--- src/rtl/julia_result_arbiter.sv ---
// julia_result_arbiter: round-robin collector from NUM_JULIA Julia workers into a tagged result FIFO.
// Define JULIA_ARB_STATS_EN to build the grant / full-stall counters (tied to 0 otherwise).
module julia_result_arbiter #(
    parameter int unsigned NUM_JULIA  = 8,
    parameter int unsigned ADDR_W     = 32,
    parameter int unsigned PIX_W      = 8,
    parameter int unsigned FIFO_DEPTH = 4,
    localparam int unsigned SRC_W     = (NUM_JULIA > 1) ? $clog2(NUM_JULIA) : 1
) (
    input  logic                        clk,
    input  logic                        n_rst,
    input  logic [NUM_JULIA*ADDR_W-1:0] cataddresses,
    input  logic [NUM_JULIA*PIX_W-1:0]  catpixels,
    input  logic [NUM_JULIA-1:0]        done,
    output logic [NUM_JULIA-1:0]        ack,
    output logic                        out_valid,
    input  logic                        out_ready,
    output logic [ADDR_W-1:0]           out_addr,
    output logic [PIX_W-1:0]            out_pixel,
    output logic [SRC_W-1:0]            out_src,
    output logic [31:0]                 grant_count,
    output logic [31:0]                 full_stall_count
);
    localparam int unsigned PTR_W = (FIFO_DEPTH > 1) ? $clog2(FIFO_DEPTH) : 1;
    localparam logic [SRC_W:0] NUM_JULIA_W = (SRC_W + 1)'(NUM_JULIA);

    logic [NUM_JULIA-1:0] ack_q, ack_d, req;
    logic [SRC_W-1:0]     ptr_q, ptr_d, grant_idx;
    logic [SRC_W:0]       cand;
    logic                 grant_found, can_push, push, pop, full;
    logic [PTR_W-1:0]     wr_ptr_q, rd_ptr_q;
    logic [PTR_W:0]       count_q;

    logic [ADDR_W-1:0]    addr_mem [FIFO_DEPTH];
    logic [PIX_W-1:0]     pixel_mem [FIFO_DEPTH];
    logic [SRC_W-1:0]     src_mem [FIFO_DEPTH];
    logic [ADDR_W-1:0]    last_addr_q;
    logic [PIX_W-1:0]     last_pixel_q;
    logic [SRC_W-1:0]     last_src_q;

    // A worker being acked this cycle still shows done; mask it so it is not granted twice.
    assign req       = done & ~ack_q;
    assign full      = count_q[PTR_W];
    assign out_valid = (count_q != '0);
    assign pop       = out_valid & out_ready;
    assign can_push  = ~full | pop;

    // Rotating priority search starting at ptr_q, wrapping at NUM_JULIA-1.
    always_comb begin
        grant_found = 1'b0;
        grant_idx   = '0;
        cand        = '0;
        for (int i = 0; i < int'(NUM_JULIA); i++) begin
            cand = {1'b0, ptr_q} + (SRC_W + 1)'(i);
            if (cand >= NUM_JULIA_W) begin
                cand = cand - NUM_JULIA_W;
            end
            if (!grant_found && req[cand[SRC_W-1:0]]) begin
                grant_found = 1'b1;
                grant_idx   = cand[SRC_W-1:0];
            end
        end
    end

    assign push  = grant_found & can_push;
    assign ack_d = push ? (NUM_JULIA'(1) << grant_idx) : '0;
    assign ptr_d = !push ? ptr_q :
                   (grant_idx == SRC_W'(NUM_JULIA - 1)) ? '0 : grant_idx + SRC_W'(1);

    always_ff @(posedge clk or negedge n_rst) begin
        if (!n_rst) begin
            ack_q        <= '0;
            ptr_q        <= '0;
            wr_ptr_q     <= '0;
            rd_ptr_q     <= '0;
            count_q      <= '0;
            last_addr_q  <= '0;
            last_pixel_q <= '0;
            last_src_q   <= '0;
        end else begin
            ack_q   <= ack_d;
            ptr_q   <= ptr_d;
            count_q <= count_q + {{PTR_W{1'b0}}, push} - {{PTR_W{1'b0}}, pop};
            if (push) begin
                wr_ptr_q <= wr_ptr_q + PTR_W'(1);
            end
            // Remember the popped head so the outputs hold it while the FIFO is empty.
            if (pop) begin
                rd_ptr_q     <= rd_ptr_q + PTR_W'(1);
                last_addr_q  <= addr_mem[rd_ptr_q];
                last_pixel_q <= pixel_mem[rd_ptr_q];
                last_src_q   <= src_mem[rd_ptr_q];
            end
        end
    end

    always_ff @(posedge clk) begin
        if (push) begin
            addr_mem[wr_ptr_q]  <= cataddresses[grant_idx*ADDR_W +: ADDR_W];
            pixel_mem[wr_ptr_q] <= catpixels[grant_idx*PIX_W +: PIX_W];
            src_mem[wr_ptr_q]   <= grant_idx;
        end
    end

    assign ack       = ack_q;
    assign out_addr  = out_valid ? addr_mem[rd_ptr_q] : last_addr_q;
    assign out_pixel = out_valid ? pixel_mem[rd_ptr_q] : last_pixel_q;
    assign out_src   = out_valid ? src_mem[rd_ptr_q] : last_src_q;

`ifdef JULIA_ARB_STATS_EN
    logic [31:0] grant_count_q, full_stall_count_q;

    always_ff @(posedge clk or negedge n_rst) begin
        if (!n_rst) begin
            grant_count_q      <= '0;
            full_stall_count_q <= '0;
        end else begin
            if (push) begin
                grant_count_q <= grant_count_q + 32'd1;
            end
            if (|req && !can_push) begin
                full_stall_count_q <= full_stall_count_q + 32'd1;
            end
        end
    end

    assign grant_count      = grant_count_q;
    assign full_stall_count = full_stall_count_q;
`else
    assign grant_count      = '0;
    assign full_stall_count = '0;
`endif

endmodule

--- config.mk ---
export PLATFORM = asap7
export DESIGN_NAME = julia_result_arbiter
export DESIGN_NICKNAME = d
export VERILOG_FILES = /design/src/rtl/julia_result_arbiter.sv
export SDC_FILE = /design/constraint.sdc
export NUM_CORES = 1
export LEC_CHECK = 0
export ABC_AREA = 1
export BUFFER_PORTS_ARGS = -buffer_cell BUFx2_ASAP7_75t_R
export CAP_MARGIN = 25
export CORE_MARGIN = 3
export CORE_UTILIZATION = 60
export CORNER = BC
export DETAILED_ROUTE_END_ITERATION = 12
export GPL_TIMING_DRIVEN = 0
export PLACE_DENSITY_LB_ADDON = 0.25
export SKIP_CTS_REPAIR_TIMING = 1
export SLEW_MARGIN = 25
export SYNTH_ARGS = -nofsm -noshare
export SYNTH_HDL_FRONTEND = slang
export SYNTH_SLANG_ARGS = --single-unit
--- constraint.sdc ---
# times in ps, capacitances in fF
create_clock -name clk -period 923 [get_ports clk]
set_input_delay 184.6 -clock clk [delete_from_list [all_inputs] [get_ports clk]]
set_output_delay 184.6 -clock clk [all_outputs]
set_load 5 [all_outputs]
==> summary.txt, run 1 <==
Status - complete, no violations
Die Ht - 27.9 um
Synthesis-to-finish area growth - 15.1%
Number of clock sinks seen by CTS - 233
Number of remaining DRC errors - 0
Worst-Margin Slew - 64.3 ps
Unrepaired setup endpoints after global routing - false
Initial Utilization - 61.2%
M2 wire length - 2760 um
Clock Latency Late Sink - 64 ps
Worst-path maximum fanout - 10
Non-filler cells, final - 3239
Max Cap Viol - 0
Detail Route Antenna Nets - 0
Hold Crit Depth - 1
Period utilization - 52.5%
CTS max path bufs - 3
Critical path class - primary input to flop
CTS tree - built
Largest net degree at the start of global routing - 62
Worst endpoint required time - 975 ps
Netlist cell types - 36
Synth Cell Area - 289 sq um
DR iter-0 viols - 422
WL final - 8740 um
Worst r2r path cells - 19
Final Hold Viols - 0
HPWL Detailed - 7440 um
Critical Path Start Type - primary input
Floorplan core area - 472 sq um
Most frequent CP cell - AOI21x1
CTS buffer count - 13
Placer congestion estimate - 0.623
Tot GR Track Use - 12.9%
WL/cell - 2.70 um
Most frequent cells in the layout - BUFx2 (572), INVx1 (408), AO21x1 (358), OAI21x1 (349), AOI21x1 (273)
Worst setup path start - done[4]
Hold_sp - src_mem[2][2]
Detailed-router iteration count before antenna repair - 4
Clock slew at reported path FFs - 13 ps
Gate Count Post-Synth - 2551
FF+latch count, synth - 233
CP Cell Sequence - BUFx2, AOI21x1, INVx1, AO21x1, AOI21x1, NOR2x1, INVx2, NAND3x1, NOR2x2, NAND3x2, NOR2x1, NOR3x1, BUFx3, BUFx3, OAI21x1, AOI21x1, OAI21x1, NAND2x1
Hold path endpoint - src_mem[2][2]
Slowest cell on crit path - BUFx3
Most common cell after layout, fill and taps aside - BUFx2
Root buffer cell - BUFx8
Buffers on Ports - 382
Critical path capture point type - flop
Routed length on M4 - 1740 um
Layout Skew - 6.68 ps
Via count - 23651
Slew margin rel. - 79.9%
FMAX - 2060 MHz
Ports - 447
Hold Path Class - flop to flop
Cell Rows - 80
Final slew viol count - 0
H-tree levels - 1
Seq/Total Area, Yosys - 25.4%
TNS Setup - 0 ps
Fin crit period - 484 ps
Worst R2R End - addr_mem[0][0]
Vias in the first global route - 22061
Syn avg cell area - 0.113 sq um
Vias per Instance - 7.30
Internal reg-to-reg setup slack - 491 ps
Yosys Warn Count - 1
Antenna cells - 0
Layout fillers - 2562
R2R Path Start - ptr_q[0]
DIE WIDTH - 27.9 um
Grt ovf - 0
Final net count - 3404
# setup viols final - 0
Placed Cells - 3216
Share of cells above drive strength 1 - 26.7%
Largest stage delay, worst path - 29 ps
M3 wire len - 3600 um
Crit path DAT - 536 ps
First-pass GRT wire length - 12800 um
Die area - 781 sq um
## through the flow
| step | hold slack [ps] | worst slack (ps) | cell area [sq um] | utilization, % |
|---|---|---|---|---|
| floorplan | 34.4 | 453 | 294 | - |
| global placement | 35.6 | 387 | 327 | 69.2 |
| detailed placement | 36.2 | 384 | 327 | 69.2 |
| CTS | 36.8 | 451 | 332 | 70.2 |
| global route | 37.7 | 431 | 332 | 70.4 |
| finish | 37.4 | 439 | 332 | 70.4 |
## state kept, by name, summed over array words and instances (netlist names)
name,count
ack,8
addr_mem,128
count_q,3
last_addr_q,32
last_pixel_q,8
last_src_q,3
pixel_mem,32
ptr_q,3
rd_ptr_q,2
src_mem,12
wr_ptr_q,2
## cells in the mapped netlist
cell | count | area share [%]
AND2x2 | 48 | 1.5
AND3x1 | 15 | 0.45
AND4x1 | 1 | 0.035
AO21x1 | 358 | 11
AO32x1 | 2 | 0.081
AOI21x1 | 273 | 11
AOI221x1 | 1 | 0.071
AOI22x1 | 1 | 0.050
BUFx2 | 190 | 4.8
BUFx3 | 47 | 1.4
BUFx4 | 5 | 0.18
BUFx4f | 5 | 0.20
BUFx6f | 14 | 0.71
DFFASRHQNx1 | 61 | 8.0
DFFHQNx1 | 172 | 17
INVx1 | 408 | 6.2
INVx2 | 5 | 0.10
INVx4 | 1 | 0.030
NAND2x1 | 184 | 5.6
NAND2x2 | 3 | 0.15
NAND3x1 | 6 | 0.33
NAND3x2 | 1 | 0.10
NOR2x1 | 130 | 3.9
NOR2x2 | 4 | 0.20
NOR3x1 | 165 | 9.2
NOR3x2 | 1 | 0.10
OA21x2 | 3 | 0.11
OAI21x1 | 349 | 14
OAI22x1 | 2 | 0.10
OR2x2 | 80 | 2.4
OR3x1 | 1 | 0.030
OR4x1 | 2 | 0.071
TIEHIx1 | 1 | 0.015
TIELOx1 | 1 | 0.015
XNOR2x2 | 3 | 0.17
XOR2x2 | 8 | 0.44
## final cells by class
class / count / area [sq um] / area share [%]
clock inverters: 4 / 0.583 / 0.175
multi-input cells: 1641 / 176 / 53.0
well taps: 160 / 4.67 / 1.40
inverters: 414 / 18.2 / 5.48
flip-flops and latches: 233 / 73.3 / 22.0
plain buffers: 261 / 21.1 / 6.35
repair buffers: 384 / 28.5 / 8.57
tie cells: 125 / 5.47 / 1.64
clock buffers: 17 / 4.37 / 1.32
## cell families after synthesis
group / after synthesis / synth area share (%)
buffers and inverters: 675 / 13.6
DFF: 233 / 25.4
and+or+nand+nor: 641 / 24.0
AOI/OAI and AO/OA: 989 / 36.4
xor gates and xnor gates: 11 / 0.611
other: 2 / 0.0303
## how the worst max path moves through the flow
stage                           end  slack, ps
finish               addr_mem[0][0]        439
global route         addr_mem[0][0]        431
CTS                  addr_mem[0][0]        451
detailed placement   addr_mem[0][0]        384
global placement     addr_mem[2][0]        387
floorplan           addr_mem[0][28]        453
## critical path: cells and delay by family
kind,cells,cell delay [ps]
buffers and inverters,5,99
and+or+nand+nor,7,128
AOI/OAI and AO/OA,6,100
## per-layer routing
metal	GRT usage, %	vias up
M3	22.4	1828
M2	26.8	12425
M5	5.58	10
M6	0	2
M4	9.02	296
M1	-	9090
M7	0	-
Power of run 1 is left out: the tool's default activity adds up to more than one toggle a clock period on the data nets, which glitch-free logic cannot reach.
==> run 2: changes to the inputs <==
--- a/config.mk
+++ b/config.mk
@@ -9,7 +9,7 @@
 export BUFFER_PORTS_ARGS = -buffer_cell BUFx2_ASAP7_75t_R
 export CAP_MARGIN = 25
 export CORE_MARGIN = 3
-export CORE_UTILIZATION = 60
+export CORE_UTILIZATION = 57
 export CORNER = BC
 export DETAILED_ROUTE_END_ITERATION = 12
 export GPL_TIMING_DRIVEN = 0
==> constraint.sdc (replaced) <==
# times in ps, capacitances in fF
create_clock -name clk -period 505 [get_ports clk]
set_input_delay 101 -clock clk [delete_from_list [all_inputs] [get_ports clk]]
set_output_delay 101 -clock clk [all_outputs]
set_load 5 [all_outputs]
==> run 2 against run 1 <==
Compared with the run above: routed wire length is 0.27% lower; global-route usage is 0.46 points lower; critical endpoint is now addr_mem[2][0]; clock skew is 0.34 ps higher; hold slack worse by 8.4 ps; final cell count is 0.22% higher; first-iteration DRC count is 9.0% lower.
==> summary.txt, run 2 (same netlist as run 1, synthesis figures left out) <==
Most common cell after layout, fill and taps aside - BUFx2
Worst path bufs/invs - 5
Worst-Margin Slew - 66.5 ps
FMAX - 2280 MHz
Antenna cells - 0
Slowest cell on crit path - DFFASRHQNx1
CTS tree - built
DIE WIDTH - 28.5 um
Number of remaining DRC errors - 0
Critical path class - flop to flop
Die Ht - 28.5 um
Initial Utilization - 58.1%
Place WS - 47.4 ps
Setup slack after layout - 66.9 ps
Period utilization - 86.8%
CTS max path bufs - 3
Buffers on Ports - 382
Final net count - 3405
Vias per Instance - 7.20
# setup viols final - 0
First-pass GRT wire length - 12700 um
R2R Path Start - ptr_q[0]
Grt ovf - 0
Detailed-router iteration count before antenna repair - 4
Worst endpoint required time - 558 ps
WL/cell - 2.69 um
Placer congestion estimate - 0.615
Clock Latency Late Sink - 66 ps
Synthesis-to-finish area growth - 15.5%
DR iter-0 viols - 384
HPWL Detailed - 7480 um
Tot GR Track Use - 12.4%
Finished Core Util - 67.1%
Clock slew at reported path FFs - 19 ps
Top Registers - addr_mem: 128 flops, last_addr_q: 32 flops, pixel_mem: 32 flops
Final slew viol count - 0
Non-filler cells, final - 3246
Via count - 23373
Final Hold Viols - 0
CP Cell Sequence - BUFx6f, BUFx6f, BUFx4f, OAI21x1, AOI21x1, OAI21x1, NAND2x1, NAND2x1, NOR2x1, OAI21x1, NAND2x1, NOR2x1, NAND2x1, NOR2x1, BUFx3, BUFx2, AOI21x1, OAI21x1, AOI21x1, OAI21x1, NAND2x1
CTS buffer count - 14
Largest reg by FF count - addr_mem
Detail Route Antenna Nets - 0
WL final - 8720 um
Ports - 447
Share of cells above drive strength 1 - 26.8%
Routed length on M4 - 1670 um
Root buffer cell - BUFx8
Slew margin rel. - 79.2%
Largest net degree at the start of global routing - 62
Critical Path Start Type - flop
Fin crit period - 438 ps
Most frequent cells in the layout - BUFx2 (572), INVx1 (408), AO21x1 (358), OAI21x1 (349), AOI21x1 (273)
Layout fillers - 2757
Layout Skew - 7.02 ps
Status - complete, no violations
Unrepaired setup endpoints after global routing - false
Cell Rows - 82
M2 wire length - 2830 um
Vias in the first global route - 21731
M3 wire len - 3630 um
Worst setup path start - ptr_q[0]
Max FFs per register - 128
H-tree levels - 1
Max Cap Viol - 0
Crit path DAT - 491 ps
Critical path capture point type - flop
Floorplan core area - 497 sq um
CP top delay family - buffers and inverters
Largest stage delay, worst path - 44 ps
Worst-path maximum fanout - 10
Die area - 813 sq um
Hold Path Class - primary input to async pin
TNS Setup - 0 ps
Number of clock sinks seen by CTS - 233
Placed Cells - 3220
run 2: changes by cell type in the layout (fill, tap and decap cells not counted), sizes merged:
cell  delta
BUF      +1
INV      +2
run 2: area by class of cell:
| class | instances | area (sq um) | area share [%] |
|---|---|---|---|
| clock inverters | 6 | 0.889 | 0.267 |
| flip-flops and latches | 233 | 73.3 | 22.0 |
| plain buffers | 261 | 21.1 | 6.32 |
| inverters | 414 | 18.2 | 5.46 |
| multi-input cells | 1641 | 176 | 52.8 |
| tie cells | 125 | 5.47 | 1.64 |
| repair buffers | 384 | 28.5 | 8.54 |
| well taps | 164 | 4.78 | 1.43 |
| clock buffers | 18 | 5.28 | 1.58 |
run 2: per-layer routing:
metal / GRT usage (%) / share of wire (%)
M7: 0 / 0
M6: 0 / 0.069
M5: 5.04 / 6.7
M4: 7.85 / 19
M3: 22.0 / 42
M2: 26.5 / 32
run 2: final timing paths:
check / end / slack, ps / depth (start not counted)
max: addr_mem[2][0] / 67 / 21
min: last_addr_q[8] / 29 / 1
max reg2reg: addr_mem[2][0] / 67 / 21
min reg2reg: src_mem[2][2] / 40 / 1
max in group asynchronous: ack[0] / 389 / 3
min in group clk: src_mem[2][2] / 40 / 1
run 2: per-stage QoR:
| stage | instance area, sq um | hold slack (ps) |
|---|---|---|
| 2_1_floorplan | 294 | 34.4 |
| 3_3_place_gp | 327 | 37.4 |
| 3_5_place_dp | 327 | 37.4 |
| 4_1_cts | 333 | 38.2 |
| 5_1_grt | 334 | 29.3 |
| 6_report | 334 | 29.0 |
Power of run 2 is left out for the same reason.
==> run 3: changes to the inputs <==
--- a/config.mk
+++ b/config.mk
@@ -11,6 +11,7 @@
 export CORE_MARGIN = 3
 export CORE_UTILIZATION = 57
 export CORNER = BC
+export CTS_BUF_LIST = BUFx16f_ASAP7_75t_R
 export DETAILED_ROUTE_END_ITERATION = 12
 export GPL_TIMING_DRIVEN = 0
 export PLACE_DENSITY_LB_ADDON = 0.25
==> run 3 against run 2 <==
Compared with the run above: routed wire length about the same; cell area is essentially flat; clock-buffer cell count is 2 lower; critical endpoint unchanged; critical path depth stayed put; fmax rose by 0.10%; die area is the same.
==> summary.txt, run 3 (same netlist as run 1, synthesis figures left out) <==
Hold_sp - src_mem[2][2]
CTS buffer count - 14
Worst-path maximum fanout - 10
Vias per Instance - 7.22
M2 wire length - 2820 um
Vias in the first global route - 21720
Placed Cells - 3220
Placer congestion estimate - 0.615
Number of remaining DRC errors - 0
Antenna cells - 0
Grt ovf - 0
Hold Crit Depth - 1
Period utilization - 86.7%
H-tree levels - 1
Worst endpoint required time - 548 ps
Cell Rows - 82
CTS tree - built
Unrepaired setup endpoints after global routing - false
Worst r2r path cells - 21
Floorplan core area - 497 sq um
Layout fillers - 2761
Worst-Margin Slew - 67.6 ps
DR iter-0 viols - 366
Number of clock sinks seen by CTS - 233
Multi-input logic area - 176 sq um
Routed length on M4 - 1680 um
WL/cell - 2.68 um
Buffers on Ports - 382
Status - complete, no violations
Final net count - 3405
Tot GR Track Use - 12.4%
Detail Route Antenna Nets - 0
Fin crit period - 438 ps
Largest net degree at the start of global routing - 62
Internal reg-to-reg setup slack - 67 ps
Slew margin rel. - 78.9%
Clock Latency Late Sink - 56 ps
Layout Skew - 7.35 ps
DIE WIDTH - 28.5 um
Most frequent cells in the layout - BUFx2 (572), INVx1 (408), AO21x1 (358), OAI21x1 (349), AOI21x1 (273)
Non-filler cells, final - 3246
# setup viols final - 0
Worst R2R End - addr_mem[2][0]
Share of cells above drive strength 1 - 26.8%
Top Registers - addr_mem: 128 flops, last_addr_q: 32 flops, pixel_mem: 32 flops
M3 wire len - 3620 um
Max Cap Viol - 0
Most common cell after layout, fill and taps aside - BUFx2
TNS Setup - 0 ps
R2R Path Start - ptr_q[0]
Detailed-router iteration count before antenna repair - 4
Register Area - 73.3 sq um
Place WS - 47.4 ps
First-pass GRT wire length - 12700 um
Die area - 813 sq um
Crit path DAT - 480 ps
FMAX - 2280 MHz
Largest reg by FF count - addr_mem
Hold Path Class - flop to flop
Via count - 23422
Synthesis-to-finish area growth - 15.5%
Ports - 447
Initial Utilization - 58.1%
Final slew viol count - 0
Max FFs per register - 128
HPWL Detailed - 7480 um
Hold path endpoint - src_mem[2][2]
CTS max path bufs - 3
WL final - 8720 um
Critical Path Start Type - flop
Clock slew at reported path FFs - 15 ps
Final Hold Viols - 0
Critical path class - flop to flop
Root buffer cell - BUFx16f
Critical path capture point type - flop
Die Ht - 28.5 um
Setup slack after layout - 67.4 ps
-- run 3: cell types whose count changed in the layout (fill, tap and decap cells not counted), sizes merged --
cell / delta
BUF: -2
INV: +2
-- run 3: layer usage --
metal	global-route usage, %	share of wire (%)	vias to the layer above
M1	-	-	9094
M2	26.3	32	12259
M3	22.0	42	1802
M4	8.03	19	265
M5	5.00	6.7	2
M6	0	0.034	0
M7	0	0	-
-- run 3: area by class of cell --
| type | count | area share, % |
|---|---|---|
| Timing Repair Buffer | 384 | 8.54 |
| Tie cell | 125 | 1.64 |
| Buffer | 261 | 6.32 |
| Clock inverter | 8 | 0.301 |
| Tap cell | 164 | 1.43 |
| Sequential cell | 233 | 22.0 |
| Clock buffer | 16 | 1.54 |
| Multi-Input combinational cell | 1641 | 52.8 |
| Inverter | 414 | 5.46 |
-- run 3: worst max-delay path, stage by stage, from the launching register on --
cell and delay, ps:
DFFASRHQNx1 43, BUFx6f 20, BUFx6f 20, BUFx4f 24, OAI21x1 13, AOI21x1 14, OAI21x1 10, NAND2x1 21
NAND2x1 19, NOR2x1 12, OAI21x1 8, NAND2x1 10, NOR2x1 9, NAND2x1 10, NOR2x1 26, BUFx3 32
BUFx2 34, AOI21x1 15, OAI21x1 10, AOI21x1 27, OAI21x1 13, NAND2x1 10
-- run 3: stage by stage --
stage	hold WS (ps)	utilization [%]	cell area (sq um)
final	39.2	67.1	334
after CTS	38.2	67.0	333
after floorplan	34.4	-	294
after global routing	38.3	67.1	334
after global placement	37.4	65.7	327
after detailed placement	37.4	65.7	327
-- run 3: worst max-delay path by stage --
stage               startpoint              end  slack (ps)  depth (start not counted)
CTS                   ptr_q[0]   addr_mem[2][0]          79                         21
finish                ptr_q[0]   addr_mem[2][0]          67                         21
global placement       done[6]   addr_mem[2][0]          50                         19
detailed placement     done[6]   addr_mem[2][0]          47                         19
global route          ptr_q[0]   addr_mem[2][0]          56                         21
floorplan              done[6]  addr_mem[0][28]         119                         17
Power of run 3 is left out for the same reason.
